File: src/rtl/multicycle_ctrl.sv
// Multicycle instruction sequencer for the MIPS-style datapath.
// Steps each instruction through fetch/decode/execute/memory/write-back and
// drives every datapath mux select, write enable and ALUOp. Memory accesses
// wait on mem_ready; an illegal opcode or a stalled memory parks the FSM in
// HALT with a sticky error flag until reset.
//
// state  | meaning
// -------+-------------------------------------------------------------
// FETCH  | read instruction at PC, PC+4 computed, IR/PC load on ready
// DECODE | read registers, branch target into ALUOut, dispatch on opcode
// MEMADR | base + offset for lw/sw
// MEMRD  | data read at ALUOut, wait for ready
// MEMWB  | memory data register written to rt
// MEMWR  | data write at ALUOut, wait for ready
// EXEC   | R-type ALU operation, funct decoded by ALUControl
// RWB    | R-type result written to rd
// BRANCH | beq compare, PC takes ALUOut when zero
// JUMP   | PC takes jump target
// ADDIEX | rs + sign-extended immediate
// ADDIWB | addi result written to rt
// HALT   | all enables off, waits for reset
module multicycle_ctrl #(
    parameter int WAIT_LIMIT = 15,
    parameter int CNT_W      = 8
) (
    input  logic       clk,
    input  logic       reset,
    input  logic [5:0] opcode,
    input  logic       mem_ready,
    output logic       PCWrite,
    output logic       PCWriteCond,
    output logic       IorD,
    output logic       MemRead,
    output logic       MemWrite,
    output logic       IRWrite,
    output logic       MemToReg,
    output logic       RegDst,
    output logic       RegWrite,
    output logic       ALUSrcA,
    output logic [1:0] ALUSrcB,
    output logic [3:0] ALUOp,
    output logic [1:0] PCSource,
    output logic [3:0] state_out,
    output logic       error
);

    typedef enum logic [3:0] {
        FETCH  = 4'd0,
        DECODE = 4'd1,
        MEMADR = 4'd2,
        MEMRD  = 4'd3,
        MEMWB  = 4'd4,
        MEMWR  = 4'd5,
        EXEC   = 4'd6,
        RWB    = 4'd7,
        BRANCH = 4'd8,
        JUMP   = 4'd9,
        ADDIEX = 4'd10,
        ADDIWB = 4'd11,
        HALT   = 4'd12
    } state_t;

    typedef struct packed {
        logic       pcWrite;
        logic       pcWriteCond;
        logic       iorD;
        logic       memRead;
        logic       memWrite;
        logic       memToReg;
        logic       regDst;
        logic       regWrite;
        logic       aluSrcA;
        logic [1:0] aluSrcB;
        logic [3:0] aluOp;
        logic [1:0] pcSource;
    } ctrl_t;

    localparam logic [5:0] OP_RTYPE = 6'b000000;
    localparam logic [5:0] OP_LW    = 6'b100011;
    localparam logic [5:0] OP_SW    = 6'b101011;
    localparam logic [5:0] OP_BEQ   = 6'b000100;
    localparam logic [5:0] OP_J     = 6'b000010;
    localparam logic [5:0] OP_ADDI  = 6'b001000;

    state_t           state;
    state_t           nextState;
    logic [CNT_W-1:0] waitCnt;
    logic [CNT_W-1:0] waitCntNext;
    logic             setError;
    logic             isWaitState;
    logic             fetchDone;
    ctrl_t            ctrlQ;

    // Moore control word for a state; IRWrite and the FETCH PC load are Mealy
    // and handled separately so they follow mem_ready within the cycle.
    function automatic ctrl_t decodeCtrl(state_t s);
        ctrl_t c;
        c = '0;
        case (s)
            FETCH:  begin c.memRead = 1'b1; c.aluSrcB = 2'b01; end
            DECODE: c.aluSrcB = 2'b11;
            MEMADR: begin c.aluSrcA = 1'b1; c.aluSrcB = 2'b10; end
            MEMRD:  begin c.memRead = 1'b1; c.iorD = 1'b1; end
            MEMWB:  begin c.regWrite = 1'b1; c.memToReg = 1'b1; end
            MEMWR:  begin c.memWrite = 1'b1; c.iorD = 1'b1; end
            EXEC:   begin c.aluSrcA = 1'b1; c.aluOp = 4'b0010; end
            RWB:    begin c.regWrite = 1'b1; c.regDst = 1'b1; end
            BRANCH: begin
                c.aluSrcA     = 1'b1;
                c.aluOp       = 4'b0001;
                c.pcWriteCond = 1'b1;
                c.pcSource    = 2'b01;
            end
            JUMP:   begin c.pcWrite = 1'b1; c.pcSource = 2'b10; end
            ADDIEX: begin c.aluSrcA = 1'b1; c.aluSrcB = 2'b10; end
            ADDIWB: c.regWrite = 1'b1;
            default: c = '0;
        endcase
        return c;
    endfunction

    assign isWaitState = (state == FETCH) || (state == MEMRD) || (state == MEMWR);

    // Next state, wait-counter update and error detection.
    always_comb begin
        nextState   = state;
        setError    = 1'b0;
        waitCntNext = '0;
        case (state)
            FETCH:  if (mem_ready) nextState = DECODE;
            DECODE: begin
                case (opcode)
                    OP_LW, OP_SW: nextState = MEMADR;
                    OP_RTYPE:     nextState = EXEC;
                    OP_BEQ:       nextState = BRANCH;
                    OP_J:         nextState = JUMP;
                    OP_ADDI:      nextState = ADDIEX;
                    default: begin
                        nextState = HALT;
                        setError  = 1'b1;
                    end
                endcase
            end
            MEMADR: nextState = (opcode == OP_LW) ? MEMRD : MEMWR;
            MEMRD:  if (mem_ready) nextState = MEMWB;
            MEMWB:  nextState = FETCH;
            MEMWR:  if (mem_ready) nextState = FETCH;
            EXEC:   nextState = RWB;
            RWB:    nextState = FETCH;
            BRANCH: nextState = FETCH;
            JUMP:   nextState = FETCH;
            ADDIEX: nextState = ADDIWB;
            ADDIWB: nextState = FETCH;
            HALT:   nextState = HALT;
            default: begin
                nextState = HALT;
                setError  = 1'b1;
            end
        endcase
        // A ready on the limit cycle wins; only a still-stalled request times out.
        if (isWaitState && !mem_ready) begin
            if (waitCnt == CNT_W'(WAIT_LIMIT)) begin
                nextState = HALT;
                setError  = 1'b1;
            end else begin
                waitCntNext = waitCnt + CNT_W'(1);
            end
        end
    end

    // State, wait counter, sticky error and the control word registered for the upcoming state.
    always_ff @(posedge clk or negedge reset) begin
        if (!reset) begin
            state   <= FETCH;
            waitCnt <= '0;
            error   <= 1'b0;
            ctrlQ   <= decodeCtrl(FETCH);
        end else begin
            state   <= nextState;
            waitCnt <= waitCntNext;
            error   <= error | setError;
            ctrlQ   <= decodeCtrl(nextState);
        end
    end

    // The control register holds FETCH values through reset so the first
    // post-reset cycle fetches; gating with reset keeps every output low
    // while reset is held.
    assign fetchDone   = reset && (state == FETCH) && mem_ready;
    assign IRWrite     = fetchDone;
    assign PCWrite     = fetchDone | (reset & ctrlQ.pcWrite);
    assign PCWriteCond = reset & ctrlQ.pcWriteCond;
    assign IorD        = reset & ctrlQ.iorD;
    assign MemRead     = reset & ctrlQ.memRead;
    assign MemWrite    = reset & ctrlQ.memWrite;
    assign MemToReg    = reset & ctrlQ.memToReg;
    assign RegDst      = reset & ctrlQ.regDst;
    assign RegWrite    = reset & ctrlQ.regWrite;
    assign ALUSrcA     = reset & ctrlQ.aluSrcA;
    assign ALUSrcB     = ctrlQ.aluSrcB & {2{reset}};
    assign ALUOp       = ctrlQ.aluOp & {4{reset}};
    assign PCSource    = ctrlQ.pcSource & {2{reset}};
    assign state_out   = state;

endmodule
File: config.mk
export PLATFORM = asap7
export DESIGN_NAME = multicycle_ctrl
export DESIGN_NICKNAME = d
export VERILOG_FILES = /design/src/rtl/multicycle_ctrl.sv
export SDC_FILE = /design/constraint.sdc
export NUM_CORES = 1
export LEC_CHECK = 0
export BUFFER_PORTS_ARGS = -buffer_cell BUFx4_ASAP7_75t_R
export CAP_MARGIN = 25
export CORE_MARGIN = 2
export CORE_UTILIZATION = 40
export CORNER = TC
export DETAILED_ROUTE_END_ITERATION = 10
export SLEW_MARGIN = 5
export SYNTH_ARGS = -nofsm -noshare
export SYNTH_HDL_FRONTEND = slang
export SYNTH_SLANG_ARGS = --single-unit
File: constraint.sdc
# times in ps, capacitances in fF
create_clock -name clk -period 290 [get_ports clk]
set_input_delay 43.5 -clock clk [delete_from_list [all_inputs] [get_ports clk]]
set_output_delay 43.5 -clock clk [all_outputs]
set_load 1 [all_outputs]
=== After elaboration in Yosys (flattened, before gate mapping) ===
Index checks and enable logic that the tools add are counted.

* Flip-flop bits (word level): 30
* Output and inout bits: 23
* Logic and storage cells: 103
* Input port bits: 9

* Bitwise gates (word level): 14
* Equal/unequal tests: 29
* Multiplexer cells: 26
* Reductions and logical operators: 18
* $add $sub $neg: 1

{| class="wikitable"
|+ Operators by type and width
! kind !! number
|-
| $eq 4x4->1 const B || 9
|-
| $eq 4x3->1 const B || 8
|-
| $pmux 4 s8 || 1
|-
| $mux 4 || 5
|-
| $pmux 4 s5 || 1
|-
| $eq 4x2->1 const B || 4
|-
| $mux 8 || 2
|-
| $eq 6x6->1 const B || 2
|-
| $mux 1 || 12
|-
| $reduce_or 12->1 || 1
|-
| $and 1x1->1 || 9
|-
| $add 8x1->8 const B || 1
|-
| $eq 4x1->1 const B || 2
|-
| $eq 8x4->1 const B || 1
|-
| $logic_not 4->1 || 2
|-
| $pmux 2 s2 || 2
|-
| $reduce_or 2->1 || 4
|-
| $eq 6x2->1 const B || 1
|-
| $eq 6x3->1 const B || 1
|-
| $eq 6x4->1 const B || 1
|-
| $logic_not 6->1 || 1
|-
| $pmux 2 s3 || 1
|-
| $reduce_or 6->1 || 1
|-
| $reduce_or 5->1 || 1
|-
| 10 further kinds || 15
|}

=== Depth between registers and ports, before layout ===
Gate-level depths: netlist (run 1).

* Depth after elaboration: 9
* Depth in mapped cells: 8
* Gate-level depth less buffers: 7

=== Least setup slack after synthesis (run 1) ===
Ideal clock, no wire load.

* Kind: register to register
* From: reg state[0], in the netlist state_out[0]
* To: reg ctrlQ[14] (netlist bit)
* Slack: 4.4 ps
* Required time: 271.1 ps
* Setup time: 18.9 ps
* Path buffers: 1
* Arrival time: 266.7 ps
* Clock period less this slack: 285.6 ps
* Stages on the path, launching flop included: 8
* Cell sequence: DFFASRHQNx1 BUFx2 OR4x1 AO31x2 AO21x2 INVx3 AND4x1 AO22x2

* Word-level cells in the longest chain between the ends: 8
* Elaborated cells between the ends (all ways): 26
* Those cells by class: eq/ne (13); mux (7); reduce/logical (6)

{| class="wikitable"
|+ Ends and longest elaborated chain
! what !! line !! RTL
|-
| from (decl) || 85 || <nowiki>state_t state;</nowiki>
|-
| from (signal assigned) || 179 || <nowiki>state <= nextState;</nowiki>
|-
| $eq 4x4->1, or another cell as far along || 129 || <nowiki>case (state)</nowiki>
|-
| $reduce_or 5->1 (no source line) or $logic_or 1x1->1 (tied branches) || n/a ||
|-
| $pmux 4 s8 or $logic_or 1x1->1 (tied branches) || 129, 122 ||
|-
| $mux 4 or $logic_and 1x1->1 (tied branches) || 162, 161 ||
|-
| $mux 4 * || 161 || <nowiki>if (isWaitState && !mem_ready) begin</nowiki>
|-
| via nextState[1] || 86 || <nowiki>state_t nextState;</nowiki>
|-
| $eq 4x3->1 or $eq 4x2->1 (tied branches) || 99 || <nowiki>case (s)</nowiki>
|-
| $reduce_or 2->1 (no source line) * || n/a ||
|-
| $mux 1 * || 99 ||
|-
| to (signal assigned) || 177 || <nowiki>ctrlQ <= decodeCtrl(FETCH);</nowiki>
|-
| to (signal assigned) || 182 || <nowiki>ctrlQ <= decodeCtrl(nextState);</nowiki>
|-
| to (decl) || 92 || <nowiki>ctrl_t ctrlQ;</nowiki>
|}

Mark *: on every way through the listed nets, which the timed path passes. The rest lies on a longest branch.

=== Worst setup path after layout (run 1) ===
* From: reg state[2], in the netlist state_out[2]
* To: reg ctrlQ[14] (netlist bit)

Same word-level chain as after synthesis.

==> impl_metrics.tcl, run 1 <==
set metrics [dict create \
    numClockSinks 25 \
    slowest_delay_ps 82 \
    htreeDepth 1 \
    cp.required_ps 329 \
    die_area_sq_um 139 \
    num_vias 1794 \
    hold-worst-slack_ps 12.8 \
    fin_crit_ps 293 \
    p_leak_nw 29.2 \
    path_class "reg -> reg" \
    finalHoldViolCount 0 \
    yosysSeqAreaShare_pct 38.9 \
    fmax_ghz 3.42 \
    root_buffer "BUFx2" \
    layout_common_cells "BUFx3 (34), BUFx4 (27), DFFASRHQNx1 (25), TIEHIx1 (25), INVx1 (22)" \
    syn-cell-area_sq_um 24.3 \
    drive_gt1_share_pct 45.9 \
    timing.final.crit_share_pct 101 \
    rsz0062_at_grt "yes" \
    initial_core_util_pct 41.7 \
    port-buffer-count 29 \
    tightest_slew_ps 73.7 \
    r2r_slack_ps -3 \
    yosys_register_bits 25 \
    cts_tree "built" \
    cp.arrival_ps 332 \
    slew_headroom_pct 77.0 \
    ant_nets 0 \
    syn_inst 186 \
    n_antenna_cell 0 \
    async_flop_share_pct 100 \
    pre_cts_ws_ps -2.44 \
    layout_commonest_cell "BUFx3" \
    first_iter_violations 25 \
    pwr_density_cell_nw_per_um2 14000 \
    overflow 0 \
    critPathMaxFanout 5 \
    final_area_sq_um 32.8 \
    crit_chain "BUFx3 -> NAND2x2 -> OR3x1 -> OR4x1 -> AND4x1 -> AND2x4 -> INVx4 -> AO22x2" \
    dp_hpwl_um 381 \
    area_growth_pct 34.9 \
    min_path_type "in -> async" \
    status "finished, violations left" \
    clk_path_buf_depth 2 \
    reg2reg_depth 8 \
    failed_checks "setup timing" \
    layout.nets 278 \
    cts.reportedPaths.clkPinSlew_ps 42 \
    vias_per_cell 5.54 \
    grtUsageTotal_pct 4.18 \
    core_area_sq_um 58.4 \
    cp-start-kind "register" \
    clk_latency_ps 49 \
    vdd_drop_max_mv 3.82 \
    synth.avg_cell_area_sq_um 0.131 \
    yosys_most_used_dff "DFFASRHQNx1" \
    n_fill_cell 327 \
    wl_um 477 \
    grt_pass1_vias 1588 \
    placementRows 28 \
    numCtsBuffers 3 \
    die_height_um 11.8 \
    drc 0 \
    setup_ws_ps -2.72 \
    slowest_stage "DFFASRHQNx1" \
    grt_max_degree 34 \
    end_kind "register" \
    yosys_warnings 1 \
    finClkSkew_ps 4.94 \
    ios 32 \
    grt_pass1_wl_um 755 \
    dpl_cell_area_sq_um 30.6 \
    r2r-start "state_out[2]" \
    routabilityCongestion 0.518 \
    finalPower_uw 458 \
    ys_types 37 \
    maxCapViolations 0 \
    route.detailed.wl_per_inst_um 1.47 \
    final-setup-viol-count 2 \
    slew_viol_final 0 \
    first_pass_iters 2 \
    die_x_um 11.8 \
    r2r-end "ctrlQ[14]" \
]
[through the flow]
stage	cells	TNS, ps	utilization [%]
3_3_place_gp	303	-6.95	52.4
6_report	324	-3.13	56.3
4_1_cts	322	-1.13	55.5
2_1_floorplan	211	0	-
5_1_grt	324	-35.0	56.3
3_5_place_dp	303	-2.52	52.4
[worst max-delay path by stage]
stage                            to          from  cells after the start
after floorplan           ctrlQ[14]  state_out[0]                      7
after global placement    ctrlQ[14]  state_out[0]                      7
after detailed placement  ctrlQ[14]  state_out[2]                      8
after CTS                 ctrlQ[14]  state_out[0]                      8
after global routing      ctrlQ[14]  state_out[1]                      8
final                     ctrlQ[14]  state_out[2]                      8
[timing repair]
action	CTS	global route
pin swaps	5	4
resized for setup	7	6
endpoints found under the setup margin	6	8
setup buffers	14	2
hold endpoints to repair	16	0
hold buffers	1	0
[area by class of cell]
cell class | instances | area [sq um] | area share (%)
sequential | 25 | 9.48 | 28.9
inverter | 28 | 1.36 | 4.13
timing repair buffer | 66 | 6.36 | 19.4
clock buffer | 4 | 0.292 | 0.888
tie | 27 | 1.18 | 3.60
multi-input combinational | 118 | 12.6 | 38.2
tap | 56 | 1.63 | 4.97
[worst max-delay path, delay by kind of cell (launching register included)]
family	cells	cell delay, ps
buffers and inverters	2	38
AND/OR/NAND/NOR	5	140
flip-flops	1	82
AO/OA/AOI/OAI	1	21
[metal layers]
metal | global-route usage [%] | wire, um
M2 | 9.90 | 200
M3 | 8.08 | 224
M4 | 1.10 | 41
M5 | 1.25 | 12
M6 | 0 | 0
M7 | 0 | 0
[cells in the mapped netlist, types with 5 or more instances]
cell,n,area share [%]
OR2x2,6,2.2
AND2x2,23,8.3
INVx2,5,1.2
NOR2x1,8,2.9
AND4x1,7,2.9
DFFASRHQNx1,25,39
BUFx2,7,2.1
OR3x1,10,3.6
NAND2x1,7,2.5
AO21x1,11,4.0
OR4x1,8,3.4
INVx1,22,4.0
AND3x1,10,3.6
[flip-flops by register name, indices dropped and copies added (netlist names)]
register,cells
state_out,4
error,1
waitCnt,8
ctrlQ,12
[power by group]
part           switching, mW  internal, mW  total, mW
Combinational          0.131         0.169      0.301
Sequential            0.0112         0.103      0.114
Clock                 0.0297        0.0141     0.0439
Total                  0.172         0.286      0.458
[cell families after synthesis]
kind of cell	synth area share, %
and+or+nand+nor	32.9
buffers and inverters	10.4
AOI/OAI and AO/OA	14.0
DFF	38.9
xor gates and xnor gates	3.35
other	0.359
Power figures use the tool's default switching activity.
==> run 2: changes to the inputs <==
CORE_ASPECT_RATIO = 1.4   (was default)
==> impl_metrics.tcl, run 2 (synthesis results as in run 1) <==
set metrics [dict create \
    routabilityCongestion 0.531 \
    setup_ws_ps -3.33 \
    clk_path_buf_depth 2 \
    ant_nets 0 \
    area_growth_pct 33.4 \
    fin_util_pct 55.8 \
    fin_crit_ps 293 \
    htreeDepth 1 \
    clk_latency_ps 49 \
    drc 0 \
    core_area_sq_um 58.2 \
    vias_per_cell 5.31 \
    num_vias 1747 \
    vdd_drop_max_mv 4.23 \
    hold-worst-slack_ps 10.8 \
    drive_gt1_share_pct 44.9 \
    root_buffer "BUFx2" \
    reg2reg_depth 8 \
    port-buffer-count 29 \
    fmax_ghz 3.41 \
    die_height_um 13.2 \
    cp.arrival_ps 331 \
    pwr_density_cell_nw_per_um2 13400 \
    finalPower_uw 434 \
    initial_core_util_pct 41.8 \
    overflow 0 \
    first_pass_iters 4 \
    p_leak_nw 28.2 \
    finClkSkew_ps 4.73 \
    layout.nets 273 \
    maxCapViolations 0 \
    critPathMaxFanout 4 \
    numClockSinks 25 \
    dp_hpwl_um 397 \
    largest_reg_flops 12 \
    n_fill_cell 337 \
    route.detailed.wl_per_inst_um 1.45 \
    timing.final.crit_share_pct 101 \
    layout_commonest_cell "BUFx3" \
    final-setup-viol-count 1 \
    failed_checks "setup timing" \
    layout_common_cells "BUFx3 (31), BUFx4 (27), DFFASRHQNx1 (25), TIEHIx1 (25), INVx1 (22)" \
    numCtsBuffers 3 \
    first_iter_violations 26 \
    path_class "reg -> reg" \
    r2r-end "ctrlQ[14]" \
    grt_max_degree 34 \
    finalHoldViolCount 0 \
    grt_pass1_vias 1696 \
    min_path_type "in -> async" \
    r2r_slack_ps -3 \
    slew_headroom_pct 77.6 \
    ios 32 \
    largest_register "ctrlQ" \
    die_x_um 10.6 \
    die_area_sq_um 140 \
    dpl_cell_area_sq_um 31.1 \
    cp.required_ps 328 \
    placementRows 33 \
    rsz0062_at_grt "yes" \
    grt_pass1_wl_um 811 \
    wl_um 478 \
    cp-start-kind "register" \
    cts.reportedPaths.clkPinSlew_ps 40 \
    grtUsageTotal_pct 4.37 \
    tightest_slew_ps 71.7 \
    final_area_sq_um 32.5 \
    cts_tree "built" \
    slew_viol_final 0 \
    status "finished, violations left" \
    n_antenna_cell 0 \
    end_kind "register" \
    r2r-start "state_out[2]" \
]
[run 2: cell count changes in the layout (fill, tap and decap cells not counted), sizes merged]
cell  before  now
BUF       70   65
[run 2: repair_timing]
| item | CTS | global route |
|---|---|---|
| endpoints found under the hold margin | 17 | 0 |
| endpoints found under the setup margin | 5 | 7 |
| resized for setup | 4 | 5 |
| hold buffers | 1 | 0 |
| pin swaps | 1 | 4 |
| setup buffers | 6 | 2 |
[run 2: layout make-up]
cell class / count / area (sq um) / share of cell area (%)
tap: 66 / 1.92 / 5.93
timing repair buffer: 61 / 5.80 / 17.9
multi-input combinational: 118 / 12.5 / 38.3
clock buffer: 4 / 0.292 / 0.898
inverter: 28 / 1.34 / 4.13
sequential: 25 / 9.48 / 29.2
tie: 27 / 1.18 / 3.64
[run 2: per-stage QoR]
stage                     TNS, ps  setup WS (ps)  std cells
after global routing        -32.5          -11.5        329
final                       -3.33          -3.33        329
after floorplan                 0           4.43        211
after detailed placement        0          0.271        316
after global placement          0          0.563        316
after CTS                   -1.93          -1.93        327
[run 2: layer usage]
| metal | part of all wire [%] | wire length (um) | GRT usage [%] | vias up |
|---|---|---|---|---|
| M7 | 0 | 0 | 0 | - |
| M2 | 35 | 167 | 8.39 | 943 |
| M1 | - | - | - | 735 |
| M6 | 0 | 0 | 0 | 0 |
| M4 | 6.3 | 30 | 1.07 | 15 |
| M3 | 55 | 265 | 9.95 | 54 |
| M5 | 2.9 | 14 | 1.58 | 0 |
[run 2: worst max path at each step]
stage            startpoint   endpoint  depth (start not counted)
6_report       state_out[2]  ctrlQ[14]                          8
3_3_place_gp   state_out[2]  ctrlQ[14]                          8
2_1_floorplan  state_out[0]  ctrlQ[14]                          7
3_5_place_dp   state_out[2]  ctrlQ[14]                          8
5_1_grt        state_out[2]  ctrlQ[14]                          8
4_1_cts        state_out[2]  ctrlQ[14]                          8
[run 2: where the power goes]
group | leakage [nW] | internal, mW | total (mW) | switching [mW]
combinational | 24.1 | 0.151 | 0.277 | 0.127
sequential | 3.78 | 0.103 | 0.114 | 0.0111
clock | 0.273 | 0.0141 | 0.0432 | 0.0290
[run 2: critical path, cell delays in order, from the launching register on]
cell	delay [ps]
DFFASRHQNx1	77
BUFx3	29
AND3x1	17
AO21x2	28
AO32x1	35
AO21x2	33
INVx3	11
AND4x1	30
AO22x2	21
==> run 3: changes to the inputs <==
clock period = 244 ps   (was 290 ps; I/O delays follow)
==> impl_metrics.tcl, run 3 (synthesis results as in run 1) <==
set metrics [dict create \
    r2r_slack_ps -50 \
    combPwrFrac_pct 70.1 \
    min_path_type "in -> async" \
    clk_latency_ps 49 \
    cts_tree "built" \
    initial_core_util_pct 41.8 \
    overflow 0 \
    slew_headroom_pct 85.4 \
    path_class "reg -> reg" \
    drc 0 \
    status "finished, violations left" \
    dp_hpwl_um 405 \
    wl_um 500 \
    grt_max_degree 25 \
    first_pass_iters 2 \
    cts.reportedPaths.clkPinSlew_ps 40 \
    p_leak_nw 35.3 \
    vdd_drop_max_mv 4.34 \
    largest_register "ctrlQ" \
    numClockSinks 25 \
    layout.nets 309 \
    pre_cts_ws_ps -45.3 \
    final-setup-viol-count 16 \
    fin_util_pct 62.9 \
    numCtsBuffers 3 \
    ff_latch_area_sq_um 9.48 \
    first_iter_violations 35 \
    slew_viol_final 0 \
    n_fill_cell 323 \
    clk_path_buf_depth 2 \
    area_growth_pct 50.3 \
    drive_gt1_share_pct 53.2 \
    finClkSkew_ps 5.34 \
    largest_reg_flops 12 \
    timing.final.crit_share_pct 120 \
    setup_ws_ps -49.7 \
    core_area_sq_um 58.2 \
    routabilityCongestion 0.532 \
    multi_input_area_sq_um 12.5 \
    die_x_um 10.6 \
    fmax_ghz 3.41 \
    cp.arrival_ps 332 \
    cp.required_ps 282 \
    port-buffer-count 29 \
    p_switching_uw 221 \
    htreeDepth 1 \
    fin_crit_ps 294 \
    grtUsageTotal_pct 4.45 \
    internal-power_uw 397 \
    placementRows 33 \
    pwr_density_cell_nw_per_um2 16900 \
    ant_nets 0 \
    layout_common_cells "BUFx3 (54), DFFASRHQNx1 (25), TIEHIx1 (25), BUFx4 (25), AND2x2 (21)" \
    critPathMaxFanout 4 \
    route.detailed.wl_per_inst_um 1.37 \
    grt_pass1_vias 1845 \
    clockPowerShare_pct 8.2 \
    vias_per_cell 5.19 \
    n_antenna_cell 0 \
    finalPower_uw 618 \
    maxCapViolations 0 \
    swShare_pct 35.8 \
    pwr-share-seq_pct 21.6 \
    grt_pass1_wl_um 830 \
    dpl_cell_area_sq_um 33.8 \
    root_buffer "BUFx2" \
    tightest_slew_ps 46.7 \
    final_area_sq_um 36.6 \
    die_height_um 13.2 \
    ios 32 \
    finalHoldViolCount 0 \
    rsz0062_at_grt "yes" \
    num_vias 1894 \
    layout.cells.non_filler 365 \
    failed_checks "setup timing" \
    cp-start-kind "register" \
    layout_commonest_cell "BUFx3" \
    place_inst 345 \
    die_area_sq_um 140 \
    end_kind "register" \
]
-- run 3: area by class of cell --
class	count	area share (%)
sequential	25	25.9
multi-input combinational	118	34.2
timing repair buffer	97	26.7
tap	66	5.26
tie	27	3.23
clock buffer	4	0.797
inverter	28	3.94
-- run 3: critical path, stage by stage (launching register included) --
cell and delay [ps]:
DFFASRHQNx1 68, BUFx3 27, XOR2x2 27, AO21x2 28
AO32x1 34, AO21x2 33, INVx3 12, AND4x1 30
AO22x2 21
-- run 3: per-stage QoR --
step                      TNS (ps)  hold WS [ps]
final                         -479          15.8
after global routing          -590          13.3
after CTS                     -441          15.3
after detailed placement      -397          45.7
after global placement        -371          45.5
after floorplan               -220          9.93
-- run 3: metal layers --
layer	part of all wire, %	up-vias	track usage (%)	routed length, um
M6	0	0	0	0
M3	54	69	10.0	268
M4	7.2	15	1.30	36
M5	2.6	0	1.38	13
M1	-	808	-	-
M2	36	1002	8.73	182
M7	0	-	0	0
-- run 3: what timing repair did --
item / 4_1_cts / 5_1_grt
cloned: 0 / 0
setup buffers: 14 / 4
pin swaps: 11 / 6
resized for setup: 22 / 12
hold buffers: 3 / 0
hold endpoints to repair: 8 / 0
endpoints found under the setup margin: 17 / 23
-- run 3: worst paths after layout --
check | cells after the start | endpoint | start
worst max register to register | 8 | ctrlQ[14] | state_out[1]
worst min register to register | 2 | waitCnt[3] | waitCnt[3]
worst max-delay path | 8 | ctrlQ[14] | state_out[1]
worst min-delay path | 3 | waitCnt[2] | reset
max in group asynchronous | 4 | ctrlQ[6] | reset
min in group clk | 3 | ctrlQ[1] | opcode[1]
-- run 3: power groups by stage --
stage / Clock, mW / Combinational (mW) / Sequential [mW]
after detailed placement: 0 / 0.357 / 0.142
after CTS: 0.0532 / 0.416 / 0.134
after global placement: 0 / 0.357 / 0.141
after global routing: 0.0566 / 0.451 / 0.135
final: 0.0509 / 0.434 / 0.134
after floorplan: 0 / 0.223 / 0.140
